--- src/rtl/button_events.sv ---
// Classifies a debounced button level into one-clock event pulses (press, release,
// click, long press, auto-repeat). All timing is counted in ticks of the shared sample strobe.
module button_events #(
  parameter int LONG_TICKS   = 50,
  parameter int REPEAT_TICKS = 10,
  parameter int CNT_W        = 8
) (
  input  logic clk,
  input  logic rst,
  input  logic en,
  input  logic btn,
  output logic held,
  output logic press_p,
  output logic release_p,
  output logic click_p,
  output logic long_p,
  output logic repeat_p
);

  typedef enum logic [1:0] {
    IDLE    = 2'd0,
    PRESSED = 2'd1,
    LONG    = 2'd2
  } state_t;

  localparam logic [CNT_W-1:0] LONG_LAST = CNT_W'(LONG_TICKS - 1);
  // Clamped so a disabled repeat (REPEAT_TICKS=0) still yields a legal constant.
  localparam logic [CNT_W-1:0] REP_LAST  = CNT_W'((REPEAT_TICKS > 0) ? REPEAT_TICKS - 1 : 0);

  state_t           state, state_nxt;
  logic [CNT_W-1:0] cnt, cnt_nxt;
  logic             press_nxt, release_nxt, click_nxt, long_nxt, repeat_nxt;

  always_comb begin
    // NOTE: every signal gets a default first so no path leaves one unassigned (no latches).
    state_nxt   = state;
    cnt_nxt     = cnt;
    press_nxt   = 1'b0;
    release_nxt = 1'b0;
    click_nxt   = 1'b0;
    long_nxt    = 1'b0;
    repeat_nxt  = 1'b0;

    if (en) begin
      unique case (state)
        IDLE: begin
          if (btn) begin
            state_nxt = PRESSED;
            cnt_nxt   = '0;
            press_nxt = 1'b1;
          end
        end
        PRESSED: begin
          if (!btn) begin
            state_nxt   = IDLE;
            release_nxt = 1'b1;
            click_nxt   = 1'b1;
          end else if (cnt == LONG_LAST) begin
            state_nxt = LONG;
            cnt_nxt   = '0;
            long_nxt  = 1'b1;
          end else begin
            cnt_nxt = cnt + CNT_W'(1);
          end
        end
        LONG: begin
          if (!btn) begin
            state_nxt   = IDLE;
            release_nxt = 1'b1;
          end else if (REPEAT_TICKS != 0) begin
            if (cnt == REP_LAST) begin
              cnt_nxt    = '0;
              repeat_nxt = 1'b1;
            end else begin
              cnt_nxt = cnt + CNT_W'(1);
            end
          end
        end
        default: begin
          state_nxt = IDLE;
          cnt_nxt   = '0;
        end
      endcase
    end
  end

  always_ff @(posedge clk) begin
    // NOTE: non-blocking assignments so every register samples pre-edge values.
    if (rst) begin
      state     <= IDLE;
      cnt       <= '0;
      held      <= 1'b0;
      press_p   <= 1'b0;
      release_p <= 1'b0;
      click_p   <= 1'b0;
      long_p    <= 1'b0;
      repeat_p  <= 1'b0;
    end else begin
      state     <= state_nxt;
      cnt       <= cnt_nxt;
      held      <= (state_nxt != IDLE);
      press_p   <= press_nxt;
      release_p <= release_nxt;
      click_p   <= click_nxt;
      long_p    <= long_nxt;
      repeat_p  <= repeat_nxt;
    end
  end

endmodule
--- config.mk ---
export PLATFORM = ihp-sg13g2
export DESIGN_NAME = button_events
export DESIGN_NICKNAME = d
export VERILOG_FILES = /design/src/rtl/button_events.sv
export SDC_FILE = /design/constraint.sdc
export NUM_CORES = 1
export LEC_CHECK = 0
export ABC_AREA = 1
export BUFFER_PORTS_ARGS = -buffer_cell sg13g2_buf_1
export CORE_AREA = 20 20 83 86
export DETAILED_ROUTE_END_ITERATION = 10
export DIE_AREA = 0 0 103 106
export GPL_ROUTABILITY_DRIVEN = 1
export GPL_TIMING_DRIVEN = 1
export HOLD_SLACK_MARGIN = 0.15
export PLACE_DENSITY_LB_ADDON = 0.25
export SLEW_MARGIN = 25
export SYNTH_ARGS = -nofsm -noshare
export SYNTH_HDL_FRONTEND = slang
export SYNTH_SLANG_ARGS = --single-unit
--- constraint.sdc ---
create_clock -name clk -period 0.99 [get_ports clk]
set_input_delay 0.2475 -clock clk [delete_from_list [all_inputs] [get_ports clk]]
set_output_delay 0.2475 -clock clk [all_outputs]
set_load 0.05 [all_outputs]
Word level (Yosys, flattened, before mapping)
Cells that the tools add are included.

storage, ports and cells
  register bits = 16
  input port bits = 4
  output and inout bits = 6
  word-level logic and storage cells = 47

operators by class
  add/sub/neg operators = 1
  equal/unequal tests = 7
  mux-type cells = 16
  bitwise logic cells = 6
  reductions and logical operators = 9

operators by type and width
  kind                                           count
  2-to-1 mux 8 bit                               5
  one-hot mux 8 bit (3 select lines)             1
  2-to-1 mux 2 bit                               5
  OR reduction 3 bit                             3
  adder 8 x 1 -> 8 bit, second input constant    1
  == test 8 x 4 -> 1 bit, second input constant  1
  == test 8 x 6 -> 1 bit, second input constant  1
  OR reduction 4 bit                             2
  != test 2 bit, second input constant           3
  NOT 1 bit                                      6
  one-hot mux 2 bit (3 select lines)             1
  2-to-1 mux 1 bit                               4
  AND reduction 4 bit                            1
  == test 2 x 1 -> 1 bit, second input constant  1
  == test 2 bit, second input constant           1
  logical NOT 2 bit                              1
  nonzero test 2 bit                             1
  OR reduction 2 bit                             1

Logic depth before layout (Yosys ltp)
Gate-level depths: netlist (run 1).

  depth after elaboration = 6
  mapped depth = 8
  gate-level depth less buffers = 8

Worst setup path after synthesis (run 1)
OpenSTA, ideal clock, no wires.

  path type = input -> register
  start point = input port en
  end point = register cnt[5]
  data arrival time = 0.697 ns
  data required time = 0.860 ns
  setup slack = 0.163 ns
  stages = 5
  path buffers = 0
  cell sequence = nand3_1 nand2_2 nand3_1 nor2b_1 nor3_1

between the ends
  longest elaborated chain between the ends = 1

RTL lines
  what                           line  RTL
  start, declared                10    input logic en,
  AND reduction 4 bit (no line)  -
  end signal, assigned           100   cnt <= cnt_nxt;
  end, declared                  31    logic [CNT_W-1:0] cnt, cnt_nxt;

No other way between the ends.
A chain may end at the register's enable or synchronous reset.

Worst setup path after layout (run 1)
  start point = register state[1]
  end point = register cnt[5]

between the ends
  longest elaborated chain between the ends = 3

RTL lines
  what                                            line  RTL
  start, declared                                 30    state_t state, state_nxt;
  start signal, assigned                          99    state <= state_nxt;
  == test 2 x 1 -> 1 bit (tied with other cells)  45    unique case (state)
  != test 2 bit (no line)                         -
  AND reduction 4 bit (no line)                   -

Parallel ways exist; a longest one is shown, timed or not.

==> summary.md, run 1 <==
| Metric | Value |
|---|---|
| Tapcells | 0 |
| Final nets | 152 |
| Post-synthesis simple-gate area fraction | ~36% |
| Slowest-stage cell, CP | dfrbpq_1 |
| Drt first-iter violations | 35 |
| Slew Viols, Final | 0 |
| Global route total overflow | 0 |
| XOR/XNOR Fraction of Synth Area | 0% |
| Core area | around 3800 sq um |
| Clk slew on worst S/H paths | 50 ps |
| Worst min-delay path class | in2reg |
| Most frequent cells in the layout | 30 x nand2_1, 18 x buf_1, 16 x inv_1, 16 x tiehi, 15 x dfrbpq_1 |
| Layout Skew | 3.21 ps |
| Vias in the first global route | a little over 700 |
| Core Rows | 16 |
| Critical Path RT | approximately 1100 ps |
| Final Hold Viols | 0 |
| Mapped Avg Cell Area | ~14 sq um |
| Seq pwr share | about three quarters |
| Max-fanout violation count | 0 |
| CP most frequent cell | nand3_1 |
| Wire per inst | approximately 17 um |
| Unique masters post-synth | 18 |
| Pwr Total | ~1.2 mW |
| Initial antenna violation count | 0 |
| Power share of the clock group | 19.8% |
| Setup CP Type | reg2reg |
| Seq cells post-synth | 16 |
| Ys Warns | 1 |
| Synthesized area | 1500 sq um |
| Pwr/cell area | between 600 and 700 nW/um^2 |
| DR pass1 iterations | 4 |
| Area grow syn2layout | 20.8% |
| CP peak stage delay | approximately 250 ps |
| Largest net degree at the start of global routing | 8 |
| Gate power share | approximately 6.8% |
| Crit. End Element | flop |
| DP HPWL | ~1900 um |
| Share of cells above drive strength 1 | 10.3% |
| Leakage power | 126 nW |
| Min Tclk post-route | 916 ps |
| Final Setup Violations | 0 |
| Period utilization | between 90% and 100% |
| Worst rel slew slack | ~91% |
| Unrepaired setup endpoints after global routing | no |
| H-tree depth | 2 |
| Die Height | roughly 110 um |
| Complex-gate fraction of the synthesized area | around 5.6% |
| Main combinational cell family by area after synthesis | simple AND/OR/NAND/NOR gates |
| Crit path max fanout | 7 |
| Most common cell after layout, fill and taps aside | nand2_1 |
| Max rail drop VDD | 3.82 mV |
| Worst-Margin Slew | 223 ps |
| Total CTS buffers | 5 |
| DRC Markers | 0 |
| Final core utilization | between 40% and 50% |
| First-pass GRT wire length | roughly 4000 um |
| Worst-path cell chain | nand3_1 -> nand2_2 -> nand3_1 -> buf_4 -> nor2b_1 -> nor3_1 |
| Root Buffer | buf_2 |
| Sequential element share of the synthesized area | 52.2% |
| Post-synthesis mux area share | 0% |
| Switching power share of the total | 16.9% |
| Total track usage | about 3.5% |
| Net switching power | between 0.2 and 0.25 mW |
| Crit path DAT | between 900 and 1000 ps |
| Max Root-Sink Buffers | 2 |
| PortBufs | 9 |
| Vias | approximately 720 |
| Die width | roughly 100 um |
| Startpoint types | flop |
| Final wirelength | 2440 um |
| Max Freq | 1.09 GHz |
| Outcome | finished clean |
| I/O Pins | 10 |
| Ant. Diodes | 0 |
| Routability cong. | 0.453 |
| Fillers | approximately 240 |
| Final antenna-violating net count | 0 |
| Clock Latency Late Sink | between 150 and 200 ps |
| Avg Vias per Cell | roughly 5 |
| Syn Inst Count | 107 |
| Internal Pwr Total | between 1 and 1.5 mW |
| CTS Hold Bufs | 0 |
| CTS tree | done |
| Max-Cap Viols | 0 |
| Multi-input logic area | about 630 sq um |
| Starting Density | ~40% |
| Clock sink total | 16 |
| Die footprint | 10,900 sq um |
| Register cell area after layout | a little under 800 sq um |
==> what timing repair did <==
action / CTS / global route
resized for setup: 0 / 3
endpoints found under the setup margin: 0 / 9
setup buffers: 0 / 1
==> flip-flops by register name (all words and copies together) (netlist names) <==
register	count
long_p	1
release_p	1
state	2
repeat_p	1
click_p	1
press_p	1
held	1
cnt	8
==> layout make-up <==
class                           instances  share of cell area, %
Multi-Input combinational cell         73                   34.6
Clock buffer                            5                   2.50
Sequential cell                        16                   43.3
Inverter                               17                   5.20
Timing Repair Buffer                   19                   8.00
Tie cell                               16                   6.40
==> Yosys cell counts <==
master	n	area (sq um)
nor3_1	7	63.5
nor2_2	3	32.7
tiehi	1	7.26
a21oi_1	7	63.5
nand4_1	2	21.8
nor2b_1	4	36.3
dfrbpq_1	16	784
nor4_1	1	10.9
a22oi_1	1	10.8
inv_1	16	87.1
nand2_1	30	218
nor2_1	6	43.5
nand2b_1	2	18.1
and3_1	1	12.7
inv_2	1	7.26
nand2_2	2	21.8
nand3_1	6	54.4
o21ai_1	1	9.07
==> critical path, delay by kind of cell (launching register included) <==
kind / cells / cell delay (ps)
buf+inv: 1 / 100
flops: 1 / 250
simple gates: 5 / 450
==> worst paths after layout <==
check,start,endpoint,slack [ps],depth (start not counted)
worst max-delay path,state[1],cnt[5],70,6
worst min-delay path,rst,press_p,260,2
worst max register to register,state[1],cnt[5],70,6
worst min register to register,state[0],press_p,330,1
==> per-layer routing <==
metal / global-route usage (%) / vias up / routed length [um]
Metal2: 9.56 / 293 / 1420
Metal4: 0 / 0 / 60
Metal5: 0 / - / 0
Metal1: - / 412 / -
Metal3: 5.20 / 12 / 962
==> power groups by stage <==
stage / sequential [mW] / clock (mW) / combinational [mW]
global route: 0.893 / 0.280 / 0.0935
global placement: 0.907 / 0 / 0.0826
finish: 0.895 / 0.241 / 0.0830
CTS: 0.894 / 0.250 / 0.0825
floorplan: 0.917 / 0 / 0.0439
detailed placement: 0.907 / 0 / 0.0822
==> logic make-up (layout without fill, tap and decap cells) <==
| logic type | Yosys count | in the layout |
|---|---|---|
| and+or+nand+nor | 64 | 64 |
| AOI/OAI and AO/OA | 9 | 9 |
| other | 1 | 16 |
| DFF | 16 | 16 |
| buffers and inverters | 17 | 41 |
==> metrics by stage <==
stage	cell area, sq um	hold slack, ps	setup slack (ps)	instances	setup TNS [ps]
4_1_cts	1790	257	37.7	145	0
3_3_place_gp	1740	315	-24.4	140	-68.5
3_5_place_dp	1740	321	-52.8	140	-170
5_1_grt	1810	255	2.44	146	0
6_report	1810	263	73.9	146	0
2_1_floorplan	1610	292	163	122	0
(Power assumes the default switching activity.)
==> inputs of run 2 (changes only) <==
- clock period: 0.99 -> 0.8 ns (I/O delays scaled with it)
==> summary.md, run 2 (synthesis results as in run 1) <==
| Metric | Value |
|---|---|
| Outcome | finished with violations |
| Violated checks | setup timing |
| DRC Markers | 0 (unchanged) |
| CTS tree | done |
| Crit path DAT | 950 ps (-30 ps) |
| Final nets | 180 (+18%) |
| Worst hold slack | 240 ps (-23.7 ps) |
| Min Tclk post-route | 868 ps (-47.8 ps) |
| Max Root-Sink Buffers | 2 (unchanged) |
| Clk slew on worst S/H paths | 60 ps (about the same) |
| Hold Crit Depth | 3 (+1) |
| Setup CP Type | reg2reg |
| Layout Skew | 13.1 ps (+9.86 ps) |
| Global route total overflow | 0 (unchanged) |
| Largest register FFs | 8 (unchanged) |
| Tapcells | 0 (unchanged) |
| Slowest-stage cell, CP | dfrbpq_2 |
| Placed cell count | 161 (+15%) |
| Crit path max fanout | 7 (unchanged) |
| Total CTS buffers | 5 (unchanged) |
| Core area | 3770 sq um (unchanged) |
| R2R Setup Slk | -70 ps (-140 ps) |
| Total track usage | 3.81% (+0.28 points) |
| WHS Endpoint | cnt[7] |
| CP bufs+invs | 0 (-1) |
| Regs by FF count | cnt: 8 flops, state: 2 flops |
| Slew Viols, Final | 0 (unchanged) |
| Design area | 2130 sq um (+17%) |
| First-pass GRT wire length | 4450 um (+11%) |
| CP peak stage delay | 200 ps (-50 ps) |
| Pwr/cell area | 749 nW/um^2 (+12%) |
| Clock Latency Late Sink | 200 ps (about the same) |
| Hold path start | rst |
| Ant. Diodes | 0 (unchanged) |
| Top reg by flops | cnt |
| Area grow syn2layout | 41.7% |
| Largest net degree at the start of global routing | 8 (unchanged) |
| Placed Area | 1900 sq um (+9.0%) |
| Crit. End Element | flop |
| Avg Vias per Cell | 4.66 (-5.2%) |
| Critical Path RT | 880 ps (-170 ps) |
| Wire per inst | 15.3 um (-8.7%) |
| Worst slack, placed | -152 ps (-99.0 ps) |
| DR pass1 iterations | 4 (unchanged) |
| Max-Cap Viols | 0 (unchanged) |
| Worst setup margin | -68.3 ps (-142 ps) |
| Share of cells above drive strength 1 | 25.4% (+15 points) |
| Period utilization | 109% (+16 points) |
| I/O Pins | 10 (unchanged) |
| Metal4 global-route usage | 0% (unchanged) |
| Final Setup Violations | 11 (+11) |
| Leakage power | 110 nW (-12%) |
| Max rail drop VDD | 5.13 mV (+34%) |
| Starting Density | 39.8% (unchanged) |
| CTS Hold Bufs | 0 (unchanged) |
| CP most frequent cell | nand3_1 |
| Final antenna-violating net count | 0 (unchanged) |
| Die Height | 106 um (unchanged) |
| Worst min-delay path class | in2reg |
| Clock sink total | 16 (unchanged) |
| R2R cell count | 6 (unchanged) |
| Drt first-iter violations | 45 (+29%) |
| Pwr Total | 1.59 mW (+31%) |
| Worst r2r src | state[0] |
| Worst-path cell chain | nand3_1 -> nand2_2 -> nand3_1 -> nor2b_1 -> nor2_1 -> nor2_2 |
| Die footprint | 10,900 sq um (unchanged) |
| Vias | 824 (+15%) |
| Worst rel slew slack | 93.6% (+2.5 points) |
| Worst r2r dst | cnt[6] |
| Unrepaired setup endpoints after global routing | yes |
| Gr busiest metal | Metal2 |
| Final Hold Viols | 0 (unchanged) |
| Die width | 103 um (unchanged) |
| Vias in the first global route | 844 (+19%) |
| Metal2 usage | 10.4% (+0.83 points) |
| Most frequent cells in the layout | 42 x buf_1, 23 x nand2_1, 16 x tiehi |
| Worst-Margin Slew | 161 ps (-62.1 ps) |
| Startpoint types | flop |
| Initial antenna violation count | 0 (unchanged) |
| Non-Filler Instances | 177 (+21%) |
| Root Buffer | buf_2 |
| Routability cong. | 0.459 (+1.3%) |
| GRT Metal3 Usage | 5.56% (+0.36 points) |
| Final wirelength | 2700 um (+11%) |
| PortBufs | 9 (unchanged) |
| DP HPWL | 1940 um (+1.4%) |
| Max Freq | 1.15 GHz (+5.5%) |
| Most common cell after layout, fill and taps aside | buf_1 |
| Max-fanout violation count | 0 (unchanged) |
| Core Rows | 16 (unchanged) |
| H-tree depth | 2 (unchanged) |
| CP top delay family | simple AND/OR/NAND/NOR gates |
## run 2: changes by cell type in the layout (fill, tap and decap cells not counted), moves of 3 or more
cell | before | now
dfrbpq_2 | 1 | 8
a21oi_1 | 7 | 4
dfrbpq_1 | 15 | 8
nand2_2 | 2 | 9
buf_1 | 18 | 42
a21oi_2 | 0 | 3
inv_2 | 1 | 5
inv_1 | 16 | 12
buf_2 | 5 | 12
nand2_1 | 30 | 23
## run 2: where the power goes
part	total (mW)	internal (mW)	switching, mW
Combinational	0.134	0.0471	0.0867
Clock	0.354	0.165	0.188
Sequential	1.11	1.10	0.00627
## run 2: worst max-delay path by stage
stage / startpoint / endpoint / cells past startpoint
final: state[0] / cnt[6] / 6
after detailed placement: en / cnt[7] / 8
after global placement: en / cnt[7] / 8
after global routing: cnt[7] / held / 7
after CTS: cnt[7] / held / 7
after floorplan: state[0] / cnt[6] / 8
## run 2: layer usage
layer   vias to the layer above  wire length, um  part of all wire (%)
Metal5                        -                0                     0
Metal4                        0               61                   2.3
Metal3                       14             1060                    39
Metal2                      339             1580                    59
Metal1                      471                -                     -
## run 2: repair_timing
action | in CTS | in global routing
setup buffers | 2 | 7
pin swaps | 4 | 15
endpoints found under the setup margin | 12 | 20
resized for setup | 6 | 25
## run 2: stage by stage
step                setup TNS [ps]  utilization [%]
floorplan                        0                -
global placement              -932             50.3
detailed placement           -1210             50.3
CTS                           -542             52.9
global route                 -1200             56.4
finish                        -395             56.4
## run 2: final cells by class
class	instances	area, sq um
tie cells	16	116
repair buffers	47	361
clock buffers	8	67.1
inverters	17	102
flip-flops and latches	16	798
fillers	224	1650
multi-input cells	73	684
## run 2: worst reg2reg max path, delay by kind of cell, from the launching register on
kind          cells  stage delay (ps)
simple gates      6              570
flops             1              200
==> inputs of run 3 (changes only) <==
- CORE_AREA: 20 20 83 86 -> 18 18 81 84
- DIE_AREA: 0 0 103 106 -> 0 0 99 102
==> summary.md, run 3 (synthesis results as in run 1) <==
| Metric | Value |
|---|---|
| Worst-Margin Slew | 218 ps (+56.8 ps) |
| Critical Path RT | 860 ps (-20 ps) |
| Setup CP Type | reg2reg |
| Die width | 99 um (-3.9%) |
| Global route total overflow | 0 (unchanged) |
| Startpoint types | flop |
| Vias in the first global route | 813 (-3.7%) |
| Initial antenna violation count | 0 (unchanged) |
| Final Setup Violations | 13 (+2) |
| Min Tclk post-route | 906 ps (+37.6 ps) |
| Max Root-Sink Buffers | 2 (unchanged) |
| DR pass1 iterations | 4 (unchanged) |
| Final Hold Viols | 0 (unchanged) |
| Max layer used | Metal4 |
| Crit. End Element | flop |
| Most frequent cells in the layout | 47 x buf_1, 21 x nand2_1, 16 x tiehi |
| Pwr/cell area | 731 nW/um^2 (-2.5%) |
| Die Height | 102 um (-3.8%) |
| Crit path DAT | 970 ps (+20 ps) |
| Period utilization | 113% (+4.7 points) |
| Top reg by flops | cnt |
| Clock Latency Late Sink | 180 ps (-20 ps) |
| Drt first-iter violations | 41 (-8.9%) |
| CP most frequent cell | nand2b_1 |
| PortBufs | 9 (unchanged) |
| First-pass GRT wire length | 4460 um (+0.34%) |
| Root Buffer | buf_2 |
| Avg Vias per Cell | 4.59 (-1.5%) |
| Max rail drop VDD | 6.10 mV (+19%) |
| Max-fanout violation count | 0 (unchanged) |
| Metal4 Wirelength | 73 um (+20%) |
| Clock sink total | 16 (unchanged) |
| Clk slew on worst S/H paths | 60 ps (about the same) |
| Total track usage | 4.06% (+0.25 points) |
| Starting Density | 37.5% (-2.3 points) |
| Routability cong. | 0.453 (-1.4%) |
| Vias | 830 (+0.73%) |
| Core Rows | 17 (+1) |
| I/O Pins | 10 (unchanged) |
| Final wirelength | 2740 um (+1.4%) |
| Leakage power | 119 nW (+7.5%) |
| Largest register FFs | 8 (unchanged) |
| Worst min-delay path class | in2reg |
| Setup TNS | -718 ps (-324 ps) |
| Outcome | finished with violations |
| Placed cell count | 164 (+1.9%) |
| Worst rel slew slack | 91.3% (-2.3 points) |
| Metal2 Wirelength | 1580 um (+0.19%) |
| Slew Viols, Final | 0 (unchanged) |
| Violated checks | setup timing |
| Most common cell after layout, fill and taps aside | buf_1 |
| CP peak stage delay | 200 ps (about the same) |
| Tapcells | 0 (unchanged) |
| DP HPWL | 1990 um (+2.3%) |
| Worst setup margin | -106 ps (-37.6 ps) |
| Metal3 Wirelength | 1080 um (+2.4%) |
| Largest net degree at the start of global routing | 8 (unchanged) |
| Core area | 4010 sq um (+6.2%) |
| DRC Markers | 0 (unchanged) |
| Total CTS buffers | 5 (unchanged) |
| Wire per inst | 15.1 um (-0.80%) |
| Layout Skew | 8.89 ps (-4.18 ps) |
| Final nets | 184 (+2.2%) |
| CTS Hold Bufs | 0 (unchanged) |
| H-tree depth | 2 (unchanged) |
| CTS tree | done |
| Max Freq | 1.10 GHz (-4.2%) |
| Final antenna-violating net count | 0 (unchanged) |
| Worst-path cell chain | inv_2 -> nand2b_1 -> nor2_2 -> nand4_1 -> nand2_1 -> nand2b_1 -> nand2_2 |
| Non-Filler Instances | 181 (+2.3%) |
| Ant. Diodes | 0 (unchanged) |
| Max-Cap Viols | 0 (unchanged) |
| Share of cells above drive strength 1 | 28.2% (+2.8 points) |
| Die footprint | 10,100 sq um (-7.5%) |
| Slowest-stage cell, CP | dfrbpq_2 |
| Regs by FF count | cnt: 8 flops, state: 2 flops |
| Area grow syn2layout | 45.4% |
| Unrepaired setup endpoints after global routing | yes |
| Crit path max fanout | 3 (-4) |
==> run 3: final cells by class <==
cell class              instances  area (sq um)
tie cells                      16           116
repair buffers                 51           383
clock buffers                   8          67.1
fillers                       251          1830
multi-input cells              73           720
flip-flops and latches         16           797
inverters                      17           102
==> run 3: path summary, 6_finish.rpt <==
path	cells after the start	slack, ps	to	from
max	7	-110	held	cnt[7]
min	4	250	cnt[2]	rst
max reg2reg	7	-110	held	cnt[7]
min reg2reg	2	350	cnt[2]	cnt[2]
==> run 3: critical path: cells and delay by family, from the launching register on <==
kind	cells	cell delay [ps]
AND/OR/NAND/NOR	6	560
buffers and inverters	1	30
flip-flops	1	200
==> run 3: what timing repair did <==
action,CTS,global route
setup buffers,4,6
resized for setup,14,24
cloned,0,0
pin swaps,10,8
setup endpoints to repair,12,19
==> run 3: metrics by stage <==
| step | cell area [sq um] | utilization (%) | setup WS [ps] | total power [mW] | hold slack, ps |
|---|---|---|---|---|---|
| floorplan | 1610 | - | 5.52 | 1.19 | 259 |
| global placement | 1920 | 47.8 | -116 | 1.24 | 324 |
| detailed placement | 1920 | 47.8 | -170 | 1.24 | 332 |
| CTS | 2060 | 51.5 | -67.9 | 1.59 | 247 |
| global route | 2180 | 54.5 | -159 | 1.68 | 248 |
| finish | 2180 | 54.5 | -106 | 1.60 | 254 |
==> run 3: per-layer routing <==
| metal | up-vias | track usage (%) |
|---|---|---|
| Metal1 | 481 | - |
| Metal2 | 336 | 10.2 |
| Metal3 | 13 | 6.35 |
| Metal4 | 0 | 0 |
| Metal5 | - | 0 |
==> run 3: report_power, final <==
group / total [mW] / internal (mW) / switching, mW
Combinational: 0.143 / 0.0507 / 0.0924
Sequential: 1.11 / 1.10 / 0.00555
Clock: 0.347 / 0.166 / 0.181
